--- config.mk ---
export PLATFORM = asap7
export DESIGN_NAME = sba_stage_flat
export DESIGN_NICKNAME = d
export VERILOG_FILES = /design/src/rtl/sba_stage_pkg.sv /design/src/rtl/sba_stage_if.sv /design/src/rtl/sba_stage_divider.sv /design/src/rtl/sba_stage.sv /design/src/flat_wrapper.sv
export SDC_FILE = /design/constraint.sdc
export NUM_CORES = 2
export LEC_CHECK = 0
export BUFFER_PORTS_ARGS = -buffer_cell BUFx2_ASAP7_75t_R
export CAP_MARGIN = 25
export CORE_UTILIZATION = 41
export CORNER = BC
export DETAILED_ROUTE_END_ITERATION = 12
export PLACE_DENSITY = 0.65
export REMOVE_ABC_BUFFERS = 1
export SKIP_LAST_GASP = 1
export SYNTH_ARGS = -nofsm -noshare
export SYNTH_HDL_FRONTEND = slang
export SYNTH_SLANG_ARGS = --single-unit
--- constraint.sdc ---
# times in ps, capacitances in fF
create_clock -name clk -period 1049 [get_ports clk]
set_clock_uncertainty 5 [all_clocks]
set_input_delay 209.8 -clock clk [delete_from_list [all_inputs] [get_ports clk]]
set_output_delay 209.8 -clock clk [all_outputs]
set_load 1 [all_outputs]
--- src/rtl/sba_stage_pkg.sv ---
// Shared types, ALU op encodings and the single-cycle ALU function for the SBA stage.
package sba_stage_pkg;

    typedef logic [4:0]  gpr_num_t;
    typedef logic [31:0] word_t;
    typedef logic [4:0]  alu_op_t;

    localparam alu_op_t OP_ADD  = 5'd0;
    localparam alu_op_t OP_SUB  = 5'd1;
    localparam alu_op_t OP_AND  = 5'd2;
    localparam alu_op_t OP_OR   = 5'd3;
    localparam alu_op_t OP_XOR  = 5'd4;
    localparam alu_op_t OP_NOR  = 5'd5;
    localparam alu_op_t OP_SLT  = 5'd6;
    localparam alu_op_t OP_SLTU = 5'd7;
    localparam alu_op_t OP_SLL  = 5'd8;
    localparam alu_op_t OP_SRL  = 5'd9;
    localparam alu_op_t OP_SRA  = 5'd10;
    localparam alu_op_t OP_LUI  = 5'd11;
    localparam alu_op_t OP_MUL  = 5'd12;
    localparam alu_op_t OP_DIV  = 5'd13;
    localparam alu_op_t OP_DIVU = 5'd14;
    localparam alu_op_t OP_MOD  = 5'd15;
    localparam alu_op_t OP_MODU = 5'd16;

    typedef struct packed {
        gpr_num_t wnum;
        word_t    vaddr;
        alu_op_t  op;
        word_t    src_a;
        word_t    src_b;
    } stage_t;

    function automatic logic op_is_div(input alu_op_t op);
        return (op == OP_DIV) || (op == OP_DIVU) || (op == OP_MOD) || (op == OP_MODU);
    endfunction

    function automatic logic op_is_signed_div(input alu_op_t op);
        return (op == OP_DIV) || (op == OP_MOD);
    endfunction

    // Divide ops return 0 here; their result comes from the divider.
    function automatic word_t alu_calc(input alu_op_t op, input word_t a, input word_t b);
        word_t res;
        case (op)
            OP_ADD:  res = a + b;
            OP_SUB:  res = a - b;
            OP_AND:  res = a & b;
            OP_OR:   res = a | b;
            OP_XOR:  res = a ^ b;
            OP_NOR:  res = ~(a | b);
            OP_SLT:  res = {31'b0, ($signed(a) < $signed(b))};
            OP_SLTU: res = {31'b0, (a < b)};
            OP_SLL:  res = a << b[4:0];
            OP_SRL:  res = a >> b[4:0];
            OP_SRA:  res = word_t'($signed(a) >>> b[4:0]);
            OP_LUI:  res = {b[15:0], 16'h0000};
            OP_MUL:  res = a * b;
            default: res = '0;
        endcase
        return res;
    endfunction

endpackage

--- src/rtl/sba_stage_if.sv ---
// EXE -> SBA -> REEXE handshake and data bundle; slave is the stage, master drives EXE/REEXE side.
interface sba_stage_if;
    import sba_stage_pkg::*;

    logic     EXE_valid_w_i;
    logic     REEXE_okToChange_w_i;
    logic     flush_w_i;
    gpr_num_t EXE_writeNum_i;
    word_t    EXE_VAddr_i;
    alu_op_t  EXE_aluOp_i;
    word_t    EXE_srcA_i;
    word_t    EXE_srcB_i;

    logic     SBA_okToChange_w_o;
    logic     SBA_valid_w_o;
    logic     SBA_forwardMode_w_o;
    gpr_num_t SBA_writeNum_w_o;
    gpr_num_t SBA_writeNum_o;
    word_t    SBA_VAddr_o;
    word_t    SBA_aluRes_o;

    modport slave (
        input  EXE_valid_w_i, REEXE_okToChange_w_i, flush_w_i,
        input  EXE_writeNum_i, EXE_VAddr_i, EXE_aluOp_i, EXE_srcA_i, EXE_srcB_i,
        output SBA_okToChange_w_o, SBA_valid_w_o, SBA_forwardMode_w_o,
        output SBA_writeNum_w_o, SBA_writeNum_o, SBA_VAddr_o, SBA_aluRes_o
    );

    modport master (
        output EXE_valid_w_i, REEXE_okToChange_w_i, flush_w_i,
        output EXE_writeNum_i, EXE_VAddr_i, EXE_aluOp_i, EXE_srcA_i, EXE_srcB_i,
        input  SBA_okToChange_w_o, SBA_valid_w_o, SBA_forwardMode_w_o,
        input  SBA_writeNum_w_o, SBA_writeNum_o, SBA_VAddr_o, SBA_aluRes_o
    );

endinterface

--- src/rtl/sba_stage_divider.sv ---
// Iterative 32-step restoring divider with sign fix-up and divide-by-zero / overflow shortcuts.
//   state | meaning
//   IDLE  | no division in progress
//   BUSY  | one restoring step per cycle, cnt counts steps 0..31
//   DONE  | result valid, held until the stage hands it off
module sba_divider
    import sba_stage_pkg::*;
(
    input  logic  clk,
    input  logic  rst,
    input  logic  start_i,
    input  logic  signed_i,
    input  word_t dividend_i,
    input  word_t divisor_i,
    input  logic  flush_i,
    input  logic  advance_i,
    output logic  done_o,
    output word_t quotient_o,
    output word_t remainder_o
);

    localparam logic [1:0] ST_IDLE = 2'd0;
    localparam logic [1:0] ST_BUSY = 2'd1;
    localparam logic [1:0] ST_DONE = 2'd2;

    logic [1:0] state_q, state_d;
    logic [4:0] cnt_q, cnt_d;
    word_t      quo_q, quo_d;
    word_t      rem_q, rem_d;
    word_t      dvs_q, dvs_d;
    logic       neg_quo_q, neg_quo_d;
    logic       neg_rem_q, neg_rem_d;

    word_t       abs_a, abs_b, diff;
    logic [32:0] rem_shift;
    logic        fits;

    assign abs_a     = (signed_i && dividend_i[31]) ? -dividend_i : dividend_i;
    assign abs_b     = (signed_i && divisor_i[31])  ? -divisor_i  : divisor_i;
    assign rem_shift = {rem_q, quo_q[31]};
    assign fits      = rem_shift >= {1'b0, dvs_q};
    assign diff      = rem_shift[31:0] - dvs_q;

    always_comb begin
        state_d   = state_q;
        cnt_d     = cnt_q;
        quo_d     = quo_q;
        rem_d     = rem_q;
        dvs_d     = dvs_q;
        neg_quo_d = neg_quo_q;
        neg_rem_d = neg_rem_q;
        if (flush_i) begin
            state_d   = ST_IDLE;
            cnt_d     = '0;
            quo_d     = '0;
            rem_d     = '0;
            dvs_d     = '0;
            neg_quo_d = 1'b0;
            neg_rem_d = 1'b0;
        end else if (start_i) begin
            cnt_d     = '0;
            dvs_d     = abs_b;
            neg_quo_d = 1'b0;
            neg_rem_d = 1'b0;
            if (divisor_i == '0) begin
                state_d = ST_DONE;
                quo_d   = '1;
                rem_d   = dividend_i;
            end else if (signed_i && dividend_i == 32'h8000_0000 && divisor_i == '1) begin
                state_d = ST_DONE;
                quo_d   = 32'h8000_0000;
                rem_d   = '0;
            end else begin
                state_d   = ST_BUSY;
                quo_d     = abs_a;
                rem_d     = '0;
                neg_quo_d = signed_i && (dividend_i[31] ^ divisor_i[31]);
                neg_rem_d = signed_i && dividend_i[31];
            end
        end else begin
            case (state_q)
                ST_BUSY: begin
                    rem_d = fits ? diff : rem_shift[31:0];
                    quo_d = {quo_q[30:0], fits};
                    cnt_d = cnt_q + 5'd1;
                    if (cnt_q == 5'd31) state_d = ST_DONE;
                end
                ST_DONE: if (advance_i) state_d = ST_IDLE;
                default: state_d = ST_IDLE;
            endcase
        end
    end

    always_ff @(posedge clk) begin
        if (!rst) begin
            state_q   <= ST_IDLE;
            cnt_q     <= '0;
            quo_q     <= '0;
            rem_q     <= '0;
            dvs_q     <= '0;
            neg_quo_q <= 1'b0;
            neg_rem_q <= 1'b0;
        end else begin
            state_q   <= state_d;
            cnt_q     <= cnt_d;
            quo_q     <= quo_d;
            rem_q     <= rem_d;
            dvs_q     <= dvs_d;
            neg_quo_q <= neg_quo_d;
            neg_rem_q <= neg_rem_d;
        end
    end

    assign done_o      = (state_q == ST_DONE);
    assign quotient_o  = neg_quo_q ? -quo_q : quo_q;
    assign remainder_o = neg_rem_q ? -rem_q : rem_q;

endmodule

--- src/rtl/sba_stage.sv ---
// SBA pipeline stage: latches one EXE instruction, computes its ALU result and hands it to REEXE.
module sba_stage
    import sba_stage_pkg::*;
(
    input logic         clk,
    input logic         rst,
    sba_stage_if.slave  sba_io
);

    stage_t st_q, st_d;
    logic   has_data_q, has_data_d;

    logic   is_div_q, ready, ok_to_change, capture, div_start;
    logic   div_done;
    word_t  div_quo, div_rem, alu_res;

    assign is_div_q     = op_is_div(st_q.op);
    assign ready        = !is_div_q || div_done;
    assign ok_to_change = !has_data_q || (ready && sba_io.REEXE_okToChange_w_i);
    assign capture      = sba_io.EXE_valid_w_i && ok_to_change && !sba_io.flush_w_i;
    assign div_start    = capture && op_is_div(sba_io.EXE_aluOp_i);

    always_comb begin
        st_d       = st_q;
        has_data_d = has_data_q;
        if (sba_io.flush_w_i) begin
            st_d       = '0;
            has_data_d = 1'b0;
        end else if (ok_to_change) begin
            if (sba_io.EXE_valid_w_i) begin
                st_d = '{wnum:  sba_io.EXE_writeNum_i,
                         vaddr: sba_io.EXE_VAddr_i,
                         op:    sba_io.EXE_aluOp_i,
                         src_a: sba_io.EXE_srcA_i,
                         src_b: sba_io.EXE_srcB_i};
                has_data_d = 1'b1;
            end else begin
                st_d       = '0;
                has_data_d = 1'b0;
            end
        end
    end

    always_ff @(posedge clk) begin
        if (!rst) begin
            st_q       <= '0;
            has_data_q <= 1'b0;
        end else begin
            st_q       <= st_d;
            has_data_q <= has_data_d;
        end
    end

    // Divider operands come straight from EXE so the first step runs in cycle 0.
    sba_divider u_div (
        .clk         (clk),
        .rst         (rst),
        .start_i     (div_start),
        .signed_i    (op_is_signed_div(sba_io.EXE_aluOp_i)),
        .dividend_i  (sba_io.EXE_srcA_i),
        .divisor_i   (sba_io.EXE_srcB_i),
        .flush_i     (sba_io.flush_w_i),
        .advance_i   (ok_to_change),
        .done_o      (div_done),
        .quotient_o  (div_quo),
        .remainder_o (div_rem)
    );

    always_comb begin
        alu_res = alu_calc(st_q.op, st_q.src_a, st_q.src_b);
        case (st_q.op)
            OP_DIV, OP_DIVU: alu_res = div_quo;
            OP_MOD, OP_MODU: alu_res = div_rem;
            default: ;
        endcase
    end

    assign sba_io.SBA_okToChange_w_o  = ok_to_change;
    assign sba_io.SBA_valid_w_o       = has_data_q && ready;
    assign sba_io.SBA_forwardMode_w_o = has_data_q && ready;
    assign sba_io.SBA_writeNum_w_o    = st_q.wnum;
    assign sba_io.SBA_writeNum_o      = st_q.wnum;
    assign sba_io.SBA_VAddr_o         = st_q.vaddr;
    assign sba_io.SBA_aluRes_o        = alu_res;

endmodule
--- src/flat_wrapper.sv ---
// flat-port wrapper written by rule: the top's interface ports become plain ports
module sba_stage_flat import sba_stage_pkg::*;
  (clk, rst, sba_io_EXE_valid_w_i, sba_io_REEXE_okToChange_w_i, sba_io_flush_w_i, sba_io_EXE_writeNum_i, sba_io_EXE_VAddr_i, sba_io_EXE_aluOp_i, sba_io_EXE_srcA_i, sba_io_EXE_srcB_i, sba_io_SBA_okToChange_w_o, sba_io_SBA_valid_w_o, sba_io_SBA_forwardMode_w_o, sba_io_SBA_writeNum_w_o, sba_io_SBA_writeNum_o, sba_io_SBA_VAddr_o, sba_io_SBA_aluRes_o);
  sba_stage_if sba_io_i ();
  input logic clk;
  input logic rst;
  input wire logic [$bits(sba_io_i.EXE_valid_w_i)-1:0] sba_io_EXE_valid_w_i;
  input wire logic [$bits(sba_io_i.REEXE_okToChange_w_i)-1:0] sba_io_REEXE_okToChange_w_i;
  input wire logic [$bits(sba_io_i.flush_w_i)-1:0] sba_io_flush_w_i;
  input wire logic [$bits(sba_io_i.EXE_writeNum_i)-1:0] sba_io_EXE_writeNum_i;
  input wire logic [$bits(sba_io_i.EXE_VAddr_i)-1:0] sba_io_EXE_VAddr_i;
  input wire logic [$bits(sba_io_i.EXE_aluOp_i)-1:0] sba_io_EXE_aluOp_i;
  input wire logic [$bits(sba_io_i.EXE_srcA_i)-1:0] sba_io_EXE_srcA_i;
  input wire logic [$bits(sba_io_i.EXE_srcB_i)-1:0] sba_io_EXE_srcB_i;
  output wire logic [$bits(sba_io_i.SBA_okToChange_w_o)-1:0] sba_io_SBA_okToChange_w_o;
  output wire logic [$bits(sba_io_i.SBA_valid_w_o)-1:0] sba_io_SBA_valid_w_o;
  output wire logic [$bits(sba_io_i.SBA_forwardMode_w_o)-1:0] sba_io_SBA_forwardMode_w_o;
  output wire logic [$bits(sba_io_i.SBA_writeNum_w_o)-1:0] sba_io_SBA_writeNum_w_o;
  output wire logic [$bits(sba_io_i.SBA_writeNum_o)-1:0] sba_io_SBA_writeNum_o;
  output wire logic [$bits(sba_io_i.SBA_VAddr_o)-1:0] sba_io_SBA_VAddr_o;
  output wire logic [$bits(sba_io_i.SBA_aluRes_o)-1:0] sba_io_SBA_aluRes_o;
  assign sba_io_i.EXE_valid_w_i = sba_io_EXE_valid_w_i;
  assign sba_io_i.REEXE_okToChange_w_i = sba_io_REEXE_okToChange_w_i;
  assign sba_io_i.flush_w_i = sba_io_flush_w_i;
  assign sba_io_i.EXE_writeNum_i = sba_io_EXE_writeNum_i;
  assign sba_io_i.EXE_VAddr_i = sba_io_EXE_VAddr_i;
  assign sba_io_i.EXE_aluOp_i = sba_io_EXE_aluOp_i;
  assign sba_io_i.EXE_srcA_i = sba_io_EXE_srcA_i;
  assign sba_io_i.EXE_srcB_i = sba_io_EXE_srcB_i;
  assign sba_io_SBA_okToChange_w_o = sba_io_i.SBA_okToChange_w_o;
  assign sba_io_SBA_valid_w_o = sba_io_i.SBA_valid_w_o;
  assign sba_io_SBA_forwardMode_w_o = sba_io_i.SBA_forwardMode_w_o;
  assign sba_io_SBA_writeNum_w_o = sba_io_i.SBA_writeNum_w_o;
  assign sba_io_SBA_writeNum_o = sba_io_i.SBA_writeNum_o;
  assign sba_io_SBA_VAddr_o = sba_io_i.SBA_VAddr_o;
  assign sba_io_SBA_aluRes_o = sba_io_i.SBA_aluRes_o;
  sba_stage u_core (.clk(clk), .rst(rst), .sba_io(sba_io_i));
endmodule
==> metrics.cfg <==
[floorplanning]
die_area_um2=1584
placementRows=139
coreArea_um2=1417
dieHeight_um=39.80
start_util_pct=41.36
io_pins=188
fp.dieW_um=39.80

[setup_path]
cp_data_arrival_time_ps=822
endpoint_kind=output pin
r2r_cells=10
slowest_stage=DFFHQNx3
critical-path-max-stage-delay_ps=53
reg2reg_from=u_core.st_q[67]$_SDFFE_PP0P_
crit_required_ps=834
path_class=register to output pin
start_kind=register
worst-path-max-fanout=6
rrSetupSlack_ps=441
startpoint=u_core.st_q[3]$_SDFFE_PP0P_
worstSetupEndpoint=sba_io_SBA_aluRes_o[30]
r2r-end=u_core.u_div.rem_q[27]$_SDFFE_PP0P_

[cells_and_area]
n_antenna_cell=0
layout_common_cells=878 x INVx1, 713 x NOR2x1, 402 x FAx1
nets=5869
syn2layout_area_growth_pct=2.978
final_common_cell=INVx1
nFillCells=7202
layout-drive-gt1-share_pct=34.76
postLayoutCellArea_um2=603.4

[route]
drt-vias-per-instance=8.520
ant_nets=0
drt_first_pass_iters=4
dr_total_vias=48680
wirelength_um=18300
route.detailed.drc=0
drt_iter0_markers=1282
wire_per_inst_um=3.203

[timing]
rsz0062_at_grt=true
timing.final.ws_setup_ps=12.35
fmax_ghz=0.9646
finalSetupViolCount=0
maxSlewViolCount=0
tightest_slew_ps=299.6
hold_viol=0
fin_tns_setup_ps=0
slew_headroom_pct=6.374
period_share_pct=98.82
fin_crit_ps=1037

[power]
combPwrFrac_pct=39.6
p_per_area_nw_per_um2=1659
seqPwrFrac_pct=32.5
leakagePower_nw=465.1
internal-power_w=0.0006449
clockPowerShare_pct=27.9
switching_share_pct=35.53
max-vdd-ir-drop_uv=1363
power_w=0.001001
power.switching_w=0.0003556

[grt]
grt_pass1_vias=42110
grt_pass1_wl_um=25910
grt.overflow.total=0
grt_max_degree=115
grt_use_total_pct=13.33

[clock_network]
worstSkewPairLatency_ps=70
path_clk_slew_ps=15
htreeDepth=1
cts_tree=done
clkSinkCount=212
ctsRootBufferMaster=BUFx8
cts_buffer_depth=3
cts_buffers=15

[job]
maxCapViolations=0

[placed_design]
dp_hpwl_um=14300
pre_cts_slack_ps=36.52
port_buffers=187
place_area_um2=588.5
place_congestion=0.7120

[run_status]
outcome=finished clean

[worst_hold_path]
hold_class=register to register

[synth]
synth.cell_area_um2=585.9
synth-seq-cells=212
yosys_warnings=1
ys_seq_area_share_pct=10.55
yosysUniqueCellTypes=51
ys.flop_type=DFFHQNx1
synth-async-reset-ratio_pct=0
syn-mean-instance-area_um2=0.1084
synth_cells=5406

through the flow:
step                hold WS, ps  std cells  utilization, %
global placement          42.19       5609           41.52
detailed placement        42.62       5610           41.54
CTS                       43.66       5659           42.14
global route              44.87       5713           42.59
floorplan                 41.16       4951               -
finish                    43.37       5713           42.59
sequential cells by signal, indices dropped and copies added (netlist names):
signal / count
u_core.st_q: 69
u_core.sba_io.SBA_VAddr_o: 32
u_core.u_div.dvs_q: 32
u_core.u_div.quo_q: 32
u_core.u_div.rem_q: 32
u_core.sba_io.SBA_writeNum_o: 5
u_core.u_div.cnt_q: 5
u_core.u_div.state_q: 2
u_core.has_data_q: 1
u_core.u_div.neg_quo_q: 1
u_core.u_div.neg_rem_q: 1
power groups by stage:
stage / clock [W] / sequential, W / combinational [W]
2_1_floorplan: 0 / 0.000352 / 0.000288
3_3_place_gp: 0 / 0.000335 / 0.000381
3_5_place_dp: 0 / 0.000336 / 0.000382
4_1_cts: 0.000279 / 0.000326 / 0.000385
5_1_grt: 0.000288 / 0.000325 / 0.000406
6_report: 0.000279 / 0.000325 / 0.000397
synthesized netlist by cell type (all sizes together) (3+ instances only):
| library cell | count | share of area, % |
|---|---|---|
| NAND3 | 8 | 0.22 |
| OAI21 | 60 | 1.2 |
| AND4 | 34 | 0.59 |
| OA222 | 8 | 0.24 |
| DFFHQN | 212 | 11 |
| OR3 | 137 | 2.0 |
| INV | 882 | 6.6 |
| NOR3 | 3 | 0.082 |
| AO21 | 289 | 4.3 |
| AND2 | 223 | 3.3 |
| OR2 | 139 | 2.1 |
| NAND2 | 192 | 2.9 |
| OA31 | 4 | 0.15 |
| XNOR2 | 311 | 8.5 |
| FA | 402 | 14 |
| OR4 | 38 | 0.66 |
| BUF | 455 | 5.7 |
| MAJ | 102 | 2.3 |
| OA21 | 329 | 5.7 |
| AND5 | 23 | 0.46 |
| AO222 | 5 | 0.15 |
| AOI211 | 22 | 0.66 |
| OA22 | 11 | 0.27 |
| AO221 | 96 | 2.4 |
| OAI22 | 18 | 0.45 |
| NOR2 | 722 | 11 |
| XOR2 | 133 | 3.6 |
| AO22 | 32 | 0.72 |
| AO32 | 66 | 1.3 |
| AOI22 | 5 | 0.12 |
| OA211 | 136 | 2.7 |
| AO33 | 5 | 0.12 |
| AOI21 | 47 | 0.94 |
| OR5 | 14 | 0.28 |
| AND3 | 235 | 3.5 |
area by class of cell:
| class | count | area [um2] | share of cell area (%) |
|---|---|---|---|
| clock buffer | 22 | 5.453 | 0.9037 |
| sequential | 212 | 62.04 | 10.28 |
| multi-input combinational | 3857 | 452.8 | 75.05 |
| clock inverter | 4 | 0.7582 | 0.1256 |
| inverter | 882 | 38.70 | 6.413 |
| tap | 348 | 10.15 | 1.682 |
| timing repair buffer | 388 | 33.48 | 5.548 |
cells by family (layout without fill, tap and decap cells):
kind of cell               count (synthesis)  count (layout)  synth area share [%]
DFF                                      212             212                 10.55
buffers and inverters                   1337            1296                 12.32
and+or+nand+nor                         1768            1768                 26.93
AOI/OAI and AO/OA                       1141            1141                 21.76
xor gates and xnor gates                 444             444                 12.15
adders and majority gates                504             504                 16.29
what timing repair did:
item                       in CTS  in global routing
setup endpoints to repair       7                  6
cloned                          0                  2
setup buffers                  23                 52
hold buffers                    0                  0
pin swaps                      15                 68
resized for setup               6                 36
worst min path at each step:
stage / from / endpoint / slack, ps / cells past startpoint
global route: u_core.u_div.cnt_q[1]$_SDFFE_PP0P_ / u_core.u_div.cnt_q[1]$_SDFFE_PP0P_ / 45 / 2
global placement: u_core.u_div.cnt_q[3]$_SDFFE_PP0P_ / u_core.u_div.cnt_q[3]$_SDFFE_PP0P_ / 42 / 2
floorplan: u_core.u_div.cnt_q[3]$_SDFFE_PP0P_ / u_core.u_div.cnt_q[3]$_SDFFE_PP0P_ / 41 / 2
detailed placement: u_core.u_div.cnt_q[1]$_SDFFE_PP0P_ / u_core.u_div.cnt_q[1]$_SDFFE_PP0P_ / 43 / 2
finish: u_core.u_div.cnt_q[1]$_SDFFE_PP0P_ / u_core.u_div.cnt_q[1]$_SDFFE_PP0P_ / 43 / 2
CTS: u_core.u_div.cnt_q[1]$_SDFFE_PP0P_ / u_core.u_div.cnt_q[1]$_SDFFE_PP0P_ / 44 / 2
critical path, delay by kind of cell, from the launching register on:
kind | cells | cell delay (ps)
fa+ha+maj | 7 | 222
simple gates | 3 | 43
compound gates | 12 | 235
xor+xnor | 6 | 141
flops | 1 | 53
buf+inv | 3 | 53
layer usage:
metal,GRT usage (%),up-vias,wire [um],share of wire [%]
M1,-,16490,-,-
M5,2.840,46,633,3.5
M3,26.43,4438,8623,47
M7,0.1331,-,18,0.098
M4,5.907,485,3063,17
M2,29.79,27210,5905,32
M6,0.2292,8,56,0.31
(Power assumes the default switching activity.)
